File: config.mk
export PLATFORM = ihp-sg13g2
export DESIGN_NAME = dist_ram_bw_flat
export DESIGN_NICKNAME = d
export VERILOG_FILES = /design/src/rtl/dist_ram_pkg.sv /design/src/rtl/dist_ram_bw_if.sv /design/src/rtl/dist_ram_clr_seq.sv /design/src/rtl/dist_ram_bw.sv /design/src/flat_wrapper.sv
export SDC_FILE = /design/constraint.sdc
export NUM_CORES = 2
export LEC_CHECK = 0
export BUFFER_PORTS_ARGS = -buffer_cell sg13g2_buf_2
export CORE_ASPECT_RATIO = 1.1
export CORE_UTILIZATION = 55
export CTS_CLUSTER_DIAMETER = 200
export DETAILED_ROUTE_END_ITERATION = 12
export PLACE_DENSITY = 0.74
export SETUP_SLACK_MARGIN = 0.3
export SYNTH_ARGS = -nofsm -noshare
export SYNTH_HDL_FRONTEND = slang
export SYNTH_SLANG_ARGS = --single-unit
File: constraint.sdc
create_clock -name clk -period 2.4 [get_ports clk]
set_clock_uncertainty 0.05 [all_clocks]
set_input_delay 0.12 -clock clk [delete_from_list [all_inputs] [get_ports clk]]
set_output_delay 0.12 -clock clk [all_outputs]
set_load 0.005 [all_outputs]
File: src/rtl/dist_ram_pkg.sv
// Shared declarations for the byte-writable distributed RAM.
//   state_t     : clear sequencer states (ST_CLEAR, ST_READY)
//   RDW_OLD/NEW : same-address read-during-write selection
//   be_merge()  : byte-enable merge shared by the write path and the bypass path
package dist_ram_pkg;

    typedef enum logic {
        ST_CLEAR = 1'b0,
        ST_READY = 1'b1
    } state_t;

    localparam int RDW_OLD = 0;
    localparam int RDW_NEW = 1;

    // Widest word be_merge() handles; callers zero-extend into this width
    // and truncate the result back to their own word width.
    localparam int MERGE_WIDTH = 256;

    // Bit i of the result takes new_word[i] when the enable of the byte that
    // contains bit i is set, otherwise keeps old_word[i]. byte_width is a
    // constant at every call site, so the loop folds to plain muxes.
    function automatic logic [MERGE_WIDTH-1:0] be_merge(
        input logic [MERGE_WIDTH-1:0] old_word,
        input logic [MERGE_WIDTH-1:0] new_word,
        input logic [MERGE_WIDTH-1:0] be,
        input int                     byte_width
    );
        logic [MERGE_WIDTH-1:0] res;
        res = old_word;
        for (int i = 0; i < MERGE_WIDTH; i++) begin
            if (be[i / byte_width]) begin
                res[i] = new_word[i];
            end
        end
        return res;
    endfunction

endpackage

File: src/rtl/dist_ram_bw_if.sv
// Request/response bundle of dist_ram_bw.
//   write, write_addr, write_be, data_in : write port (master drives)
//   read, read_addr                      : read request (master drives)
//   data_out, read_valid, busy           : read result and clear status (slave drives)
interface dist_ram_bw_if #(
    parameter int DATA_WIDTH = 32,
    parameter int BYTE_WIDTH = 8,
    parameter int ADDR_WIDTH = 6
);
    localparam int NB = DATA_WIDTH / BYTE_WIDTH;

    logic                  write;
    logic [ADDR_WIDTH-1:0] write_addr;
    logic [NB-1:0]         write_be;
    logic [DATA_WIDTH-1:0] data_in;
    logic                  read;
    logic [ADDR_WIDTH-1:0] read_addr;
    logic [DATA_WIDTH-1:0] data_out;
    logic                  read_valid;
    logic                  busy;

    modport master (
        output write, write_addr, write_be, data_in, read, read_addr,
        input  data_out, read_valid, busy
    );

    modport slave (
        input  write, write_addr, write_be, data_in, read, read_addr,
        output data_out, read_valid, busy
    );

endinterface

File: src/rtl/dist_ram_clr_seq.sv
// Clear sequencer: after every reset, walks clr_addr over 0..DEPTH-1 (one
// location per clock) and then releases the RAM to the user.
//   clk, rst : clock, synchronous active-high reset (restarts the walk)
//   busy     : clear in progress or reset asserted; user requests are ignored
//   clr_we   : write zero to clr_addr on this edge
//   clr_addr : location being cleared
module dist_ram_clr_seq
    import dist_ram_pkg::*;
#(
    parameter int ADDR_WIDTH = 6
) (
    input  logic                  clk,
    input  logic                  rst,
    output logic                  busy,
    output logic                  clr_we,
    output logic [ADDR_WIDTH-1:0] clr_addr
);

    // One spare MSB so the counter never wraps back onto address 0.
    localparam logic [ADDR_WIDTH:0] LAST = {1'b0, {ADDR_WIDTH{1'b1}}};

    state_t              state;
    logic [ADDR_WIDTH:0] cnt;

    // NOTE: state registers use non-blocking assignments so every flop
    // samples pre-edge values regardless of statement order.
    always_ff @(posedge clk) begin
        if (rst) begin
            state <= ST_CLEAR;
            cnt   <= '0;
        end else if (state == ST_CLEAR) begin
            cnt <= cnt + (ADDR_WIDTH+1)'(1);
            if (cnt == LAST) begin
                state <= ST_READY;
            end
        end
    end

    assign busy     = rst | (state == ST_CLEAR);
    assign clr_we   = ~rst & (state == ST_CLEAR);
    assign clr_addr = cnt[ADDR_WIDTH-1:0];

endmodule

File: src/rtl/dist_ram_bw.sv
// Distributed RAM, one write port with byte enables and one read port with
// selectable latency (0 = combinational, 1 = registered). Contents are
// zeroed by a hardware sweep after every reset.
//   clk, rst : clock, synchronous active-high reset
//   bus      : dist_ram_bw_if slave (write/read requests, data_out,
//              read_valid, busy)
module dist_ram_bw
    import dist_ram_pkg::*;
#(
    parameter int DATA_WIDTH   = 32,
    parameter int BYTE_WIDTH   = 8,
    parameter int ADDR_WIDTH   = 6,
    parameter int READ_LATENCY = 0,
    parameter int RDW_MODE     = RDW_OLD
) (
    input  logic            clk,
    input  logic            rst,
    dist_ram_bw_if.slave    bus
);

    localparam int DEPTH = 2 ** ADDR_WIDTH;

    if ((DATA_WIDTH % BYTE_WIDTH) != 0 || DATA_WIDTH > MERGE_WIDTH) begin : g_bad_width
        $error("dist_ram_bw: DATA_WIDTH must be a multiple of BYTE_WIDTH and at most MERGE_WIDTH");
    end

    logic                  busy;
    logic                  clr_we;
    logic [ADDR_WIDTH-1:0] clr_addr;

    dist_ram_clr_seq #(
        .ADDR_WIDTH (ADDR_WIDTH)
    ) u_clr_seq (
        .clk      (clk),
        .rst      (rst),
        .busy     (busy),
        .clr_we   (clr_we),
        .clr_addr (clr_addr)
    );

    // NOTE: the array has no reset branch; a reset term would turn every
    // word into resettable flops. The clear sweep zeroes it instead.
    logic [DATA_WIDTH-1:0] mem [DEPTH];

    logic                  wr_en;
    logic [DATA_WIDTH-1:0] wr_word;
    logic                  bypass;
    logic [DATA_WIDTH-1:0] rd_word;

    assign wr_en   = bus.write & ~busy;
    assign wr_word = DATA_WIDTH'(be_merge(MERGE_WIDTH'(mem[bus.write_addr]),
                                          MERGE_WIDTH'(bus.data_in),
                                          MERGE_WIDTH'(bus.write_be),
                                          BYTE_WIDTH));

    // Clear and user writes never coincide: user writes are gated by busy.
    always_ff @(posedge clk) begin
        if (clr_we) begin
            mem[clr_addr] <= '0;
        end else if (wr_en) begin
            mem[bus.write_addr] <= wr_word;
        end
    end

    // Same-address bypass: the merged word already uses the stored word of
    // that address as its base, so it is exactly the post-write contents.
    assign bypass  = (RDW_MODE == RDW_NEW) && wr_en && (bus.write_addr == bus.read_addr);
    assign rd_word = bypass ? wr_word : mem[bus.read_addr];

    if (READ_LATENCY == 0) begin : g_lat0
        assign bus.data_out   = busy ? '0 : rd_word;
        assign bus.read_valid = bus.read & ~busy;
    end else if (READ_LATENCY == 1) begin : g_lat1
        logic [DATA_WIDTH-1:0] rd_q;
        logic                  rv_q;

        always_ff @(posedge clk) begin
            if (busy) begin
                rd_q <= '0;
                rv_q <= 1'b0;
            end else if (bus.read) begin
                rd_q <= rd_word;
                rv_q <= 1'b1;
            end else begin
                rv_q <= 1'b0;
            end
        end

        // Masking keeps outputs at zero from the first cycle rst is high,
        // before the registers have seen a reset edge.
        assign bus.data_out   = busy ? '0 : rd_q;
        assign bus.read_valid = rv_q & ~busy;
    end else begin : g_bad_latency
        $error("dist_ram_bw: READ_LATENCY must be 0 or 1");
    end

    assign bus.busy = busy;

endmodule
File: src/flat_wrapper.sv
// flat-port wrapper written by rule: the top's interface ports become plain ports
module dist_ram_bw_flat import dist_ram_pkg::*;
#(
    parameter int DATA_WIDTH   = 32,
    parameter int BYTE_WIDTH   = 8,
    parameter int ADDR_WIDTH   = 6,
    parameter int READ_LATENCY = 0,
    parameter int RDW_MODE     = RDW_OLD
)
  (clk, rst, bus_write, bus_write_addr, bus_write_be, bus_data_in, bus_read, bus_read_addr, bus_data_out, bus_read_valid, bus_busy);
  dist_ram_bw_if #(.DATA_WIDTH(DATA_WIDTH), .BYTE_WIDTH(BYTE_WIDTH), .ADDR_WIDTH(ADDR_WIDTH)) bus_i ();
  input  logic clk;
  input  logic rst;
  input wire logic [$bits(bus_i.write)-1:0] bus_write;
  input wire logic [$bits(bus_i.write_addr)-1:0] bus_write_addr;
  input wire logic [$bits(bus_i.write_be)-1:0] bus_write_be;
  input wire logic [$bits(bus_i.data_in)-1:0] bus_data_in;
  input wire logic [$bits(bus_i.read)-1:0] bus_read;
  input wire logic [$bits(bus_i.read_addr)-1:0] bus_read_addr;
  output wire logic [$bits(bus_i.data_out)-1:0] bus_data_out;
  output wire logic [$bits(bus_i.read_valid)-1:0] bus_read_valid;
  output wire logic [$bits(bus_i.busy)-1:0] bus_busy;
  assign bus_i.write = bus_write;
  assign bus_i.write_addr = bus_write_addr;
  assign bus_i.write_be = bus_write_be;
  assign bus_i.data_in = bus_data_in;
  assign bus_i.read = bus_read;
  assign bus_i.read_addr = bus_read_addr;
  assign bus_data_out = bus_i.data_out;
  assign bus_read_valid = bus_i.read_valid;
  assign bus_busy = bus_i.busy;
  dist_ram_bw #(.DATA_WIDTH(DATA_WIDTH), .BYTE_WIDTH(BYTE_WIDTH), .ADDR_WIDTH(ADDR_WIDTH), .READ_LATENCY(READ_LATENCY), .RDW_MODE(RDW_MODE)) u_core (.clk(clk), .rst(rst), .bus(bus_i));
endmodule
==> results_dict.tcl <==
set metrics [dict create \
    hold_viol_final 0 \
    crit_chain "buf_4 > buf_8 > buf_1 > mux4_1 > mux2_1 > a221oi_1 > a221oi_1 > buf_2 > buf_2" \
    die-height_um 643 \
    r2r-end "u_core.mem[16][1]" \
    synth_common_cells "mux2_1, dfrbpq_1, mux4_1, buf_8, buf_4" \
    cts-root-buf "buf_16" \
    arrival_ns 1.93 \
    slowest_stage "a221oi_1" \
    worst-path-max-fanout 8 \
    start_util_pct 55.3 \
    total_power_w 0.0805 \
    critPathLaunchType "input port" \
    synth_top_area_cell "dfrbpq_1" \
    place_congestion 0.494 \
    avgSynthCellArea_um2 28.4 \
    cts.sinks 2056 \
    rsz0062_at_grt "true" \
    reg2reg_depth 10 \
    critPathCaptureType "primary output" \
    violations "max-fanout violations" \
    tightest_slew_ns 0.626 \
    wl_per_cell_um 41.0 \
    stdcell_count 9327 \
    grt_pass1_wl_um 541000 \
    synth.distinct_cells 42 \
    synth-seq-cells 2056 \
    crit_type "in -> out" \
    tap_cells 0 \
    setup_ws_ns 0.300 \
    finish.utilization_pct 64.5 \
    leakage_nw 9120 \
    fin_nets 9378 \
    fanout_violations 1 \
    max-cap-violations 0 \
    vias 59595 \
    path_clk_slew_ns 0.02 \
    max_freq_mhz 476 \
    period_needed_ns 2.10 \
    postRouteAntennaNets 0 \
    h-tree-depth 6 \
    synthesis.instances 6495 \
    synth_top_flop_cell "dfrbpq_1" \
    hpwlAfterDp_um 282000 \
    dieArea_um2 378000 \
    drive_above_1_share_pct 15.2 \
    synth_area_leaders "dfrbpq_1, mux2_1, mux4_1" \
    cts_tree "built" \
    dr.pass1.iters 5 \
    syn_to_final_growth_pct 16.6 \
    place_ws_ns -0.180 \
    rr_startpoint "u_core.u_clr_seq.state" \
    grt_max_degree 17 \
    grt_overflow 0 \
    clk_latency_ns 0.45 \
    wl_um 383000 \
    vias_per_cell 6.39 \
    first_iter_violations 3802 \
    ir_drop_v 0.0153 \
    drc 0 \
    cp-startpoint "bus_read_addr[2]" \
    setup_violations 0 \
    grt_pass1_vias 62931 \
    num_antenna_cells 0 \
    relSlewSlack_pct 75.0 \
    r2r_slack_ns 0.32 \
    io_buffer_count 85 \
    rows 160 \
    outcome "finished with violations" \
    netlist_area_um2 185000 \
    cp.required_ns 2.23 \
    cts_buffer_depth 4 \
    p_per_area_nw_per_um2 374 \
    hp-class "in -> reg" \
    ys_warn_count 1 \
    coreArea_um2 334000 \
    grt_usage_pct 12.6 \
    slew_viol_final 0 \
    antenna_found_initial 6 \
    max_stage_delay_ns 0.35 \
    cts_made_buffers 338 \
    dp_cells 8701 \
    ioPinCount 86 \
    die_w_um 588 \
    yosys.area.top_type_share_pct 54.5 \
    finalCritPeriodShare_pct 87.5 \
    crit_end "bus_data_out[29]" \
    synth.most_common_cell "mux2_1" \
    ys_seq_area_share_pct 54.5 \
]
-- worst min-delay path by stage --
| stage | start | slack, ns | to | cells past startpoint |
|---|---|---|---|---|
| 2_1_floorplan | u_core.u_clr_seq.cnt[6] | 0.25 | u_core.u_clr_seq.cnt[6] | 2 |
| 6_report | bus_data_in[16] | 0.13 | u_core.mem[3][16] | 4 |
| 4_1_cts | bus_data_in[23] | 0.01 | u_core.mem[1][23] | 3 |
| 5_1_grt | bus_data_in[16] | 0.02 | u_core.mem[3][16] | 4 |
| 3_5_place_dp | u_core.mem[48][7] | 0.26 | u_core.mem[48][7] | 1 |
| 3_3_place_gp | u_core.mem[61][2] | 0.26 | u_core.mem[61][2] | 1 |
-- final cells by class --
cell class / count / area [um^2]
fillers: 14302 / 118000
repair buffers: 1266 / 15000
multi-input cells: 3591 / 69200
inverters: 17 / 116
flip-flops and latches: 2056 / 101000
clock buffers: 341 / 15500
tie cells: 2056 / 14900
-- state kept, by name, indices dropped and copies added (netlist names) --
signal and flops:
u_core.u_clr_seq.state 1, u_core.mem 2048, u_core.u_clr_seq.cnt 7
-- metrics by stage --
| step | TNS, ns | hold slack, ns | area [um^2] |
|---|---|---|---|
| 3_5_place_dp | -0.709 | 0.259 | 194000 |
| 6_report | 0 | 0.125 | 215000 |
| 5_1_grt | 0 | 0.0175 | 215000 |
| 2_1_floorplan | 0 | 0.246 | 200000 |
| 3_3_place_gp | -1.31 | 0.257 | 194000 |
| 4_1_cts | 0 | 0.0109 | 212000 |
-- report_power, final --
group	internal [W]	switching, W
Sequential	0.0465	0.0000134
Clock	0.0207	0.0106
Combinational	0.00138	0.00141
-- metal layers --
layer   wire length [um]  GRT usage [%]
Metal5              1140          0.117
Metal4             12400          0.432
Metal3            167000           20.2
Metal2            202000           30.5
-- cell usage in the layout (no fill, tap or decap), types with 20 or more instances in the layout --
cell,n
nor2_1,59
nand2_1,64
a21oi_1,56
buf_4,96
nor3_1,34
nor4_1,21
o21ai_1,76
buf_16,345
nor2_2,121
nand2b_1,41
nand2_2,161
buf_2,323
and2_2,29
dfrbpq_1,2041
mux2_1,2105
a221oi_1,26
nor3_2,20
buf_1,564
mux4_1,565
and2_1,53
buf_8,249
dlygate4sd3_1,30
tiehi,2056
a22oi_1,42
-- critical path, delay by kind of cell --
kind | cells | cell delay, ns
buffers and inverters | 5 | 0.74
AO/OA/AOI/OAI | 2 | 0.61
multiplexers | 2 | 0.44
-- cells by family (layout without fill, tap and decap cells) --
kind of cell	count (synthesis)	count (layout)	share of synthesized area, %
compound gates	216	216	1.19
xor+xnor	6	6	0.0471
buf+inv	847	1624	8.16
flops	2056	2056	54.5
mux	2677	2677	32.4
other cells	1	2056	0.00393
simple gates	692	692	3.69
-- what timing repair did --
| action | in CTS | in global routing |
|---|---|---|
| setup endpoints to repair | 822 | 1604 |
| hold buffers | 27 | 3 |
| setup buffers | 114 | 141 |
| gates resized for setup | 143 | 135 |
| hold endpoints to repair | 119 | 11 |
| pin swaps | 79 | 99 |
(Power assumes the default switching activity.)
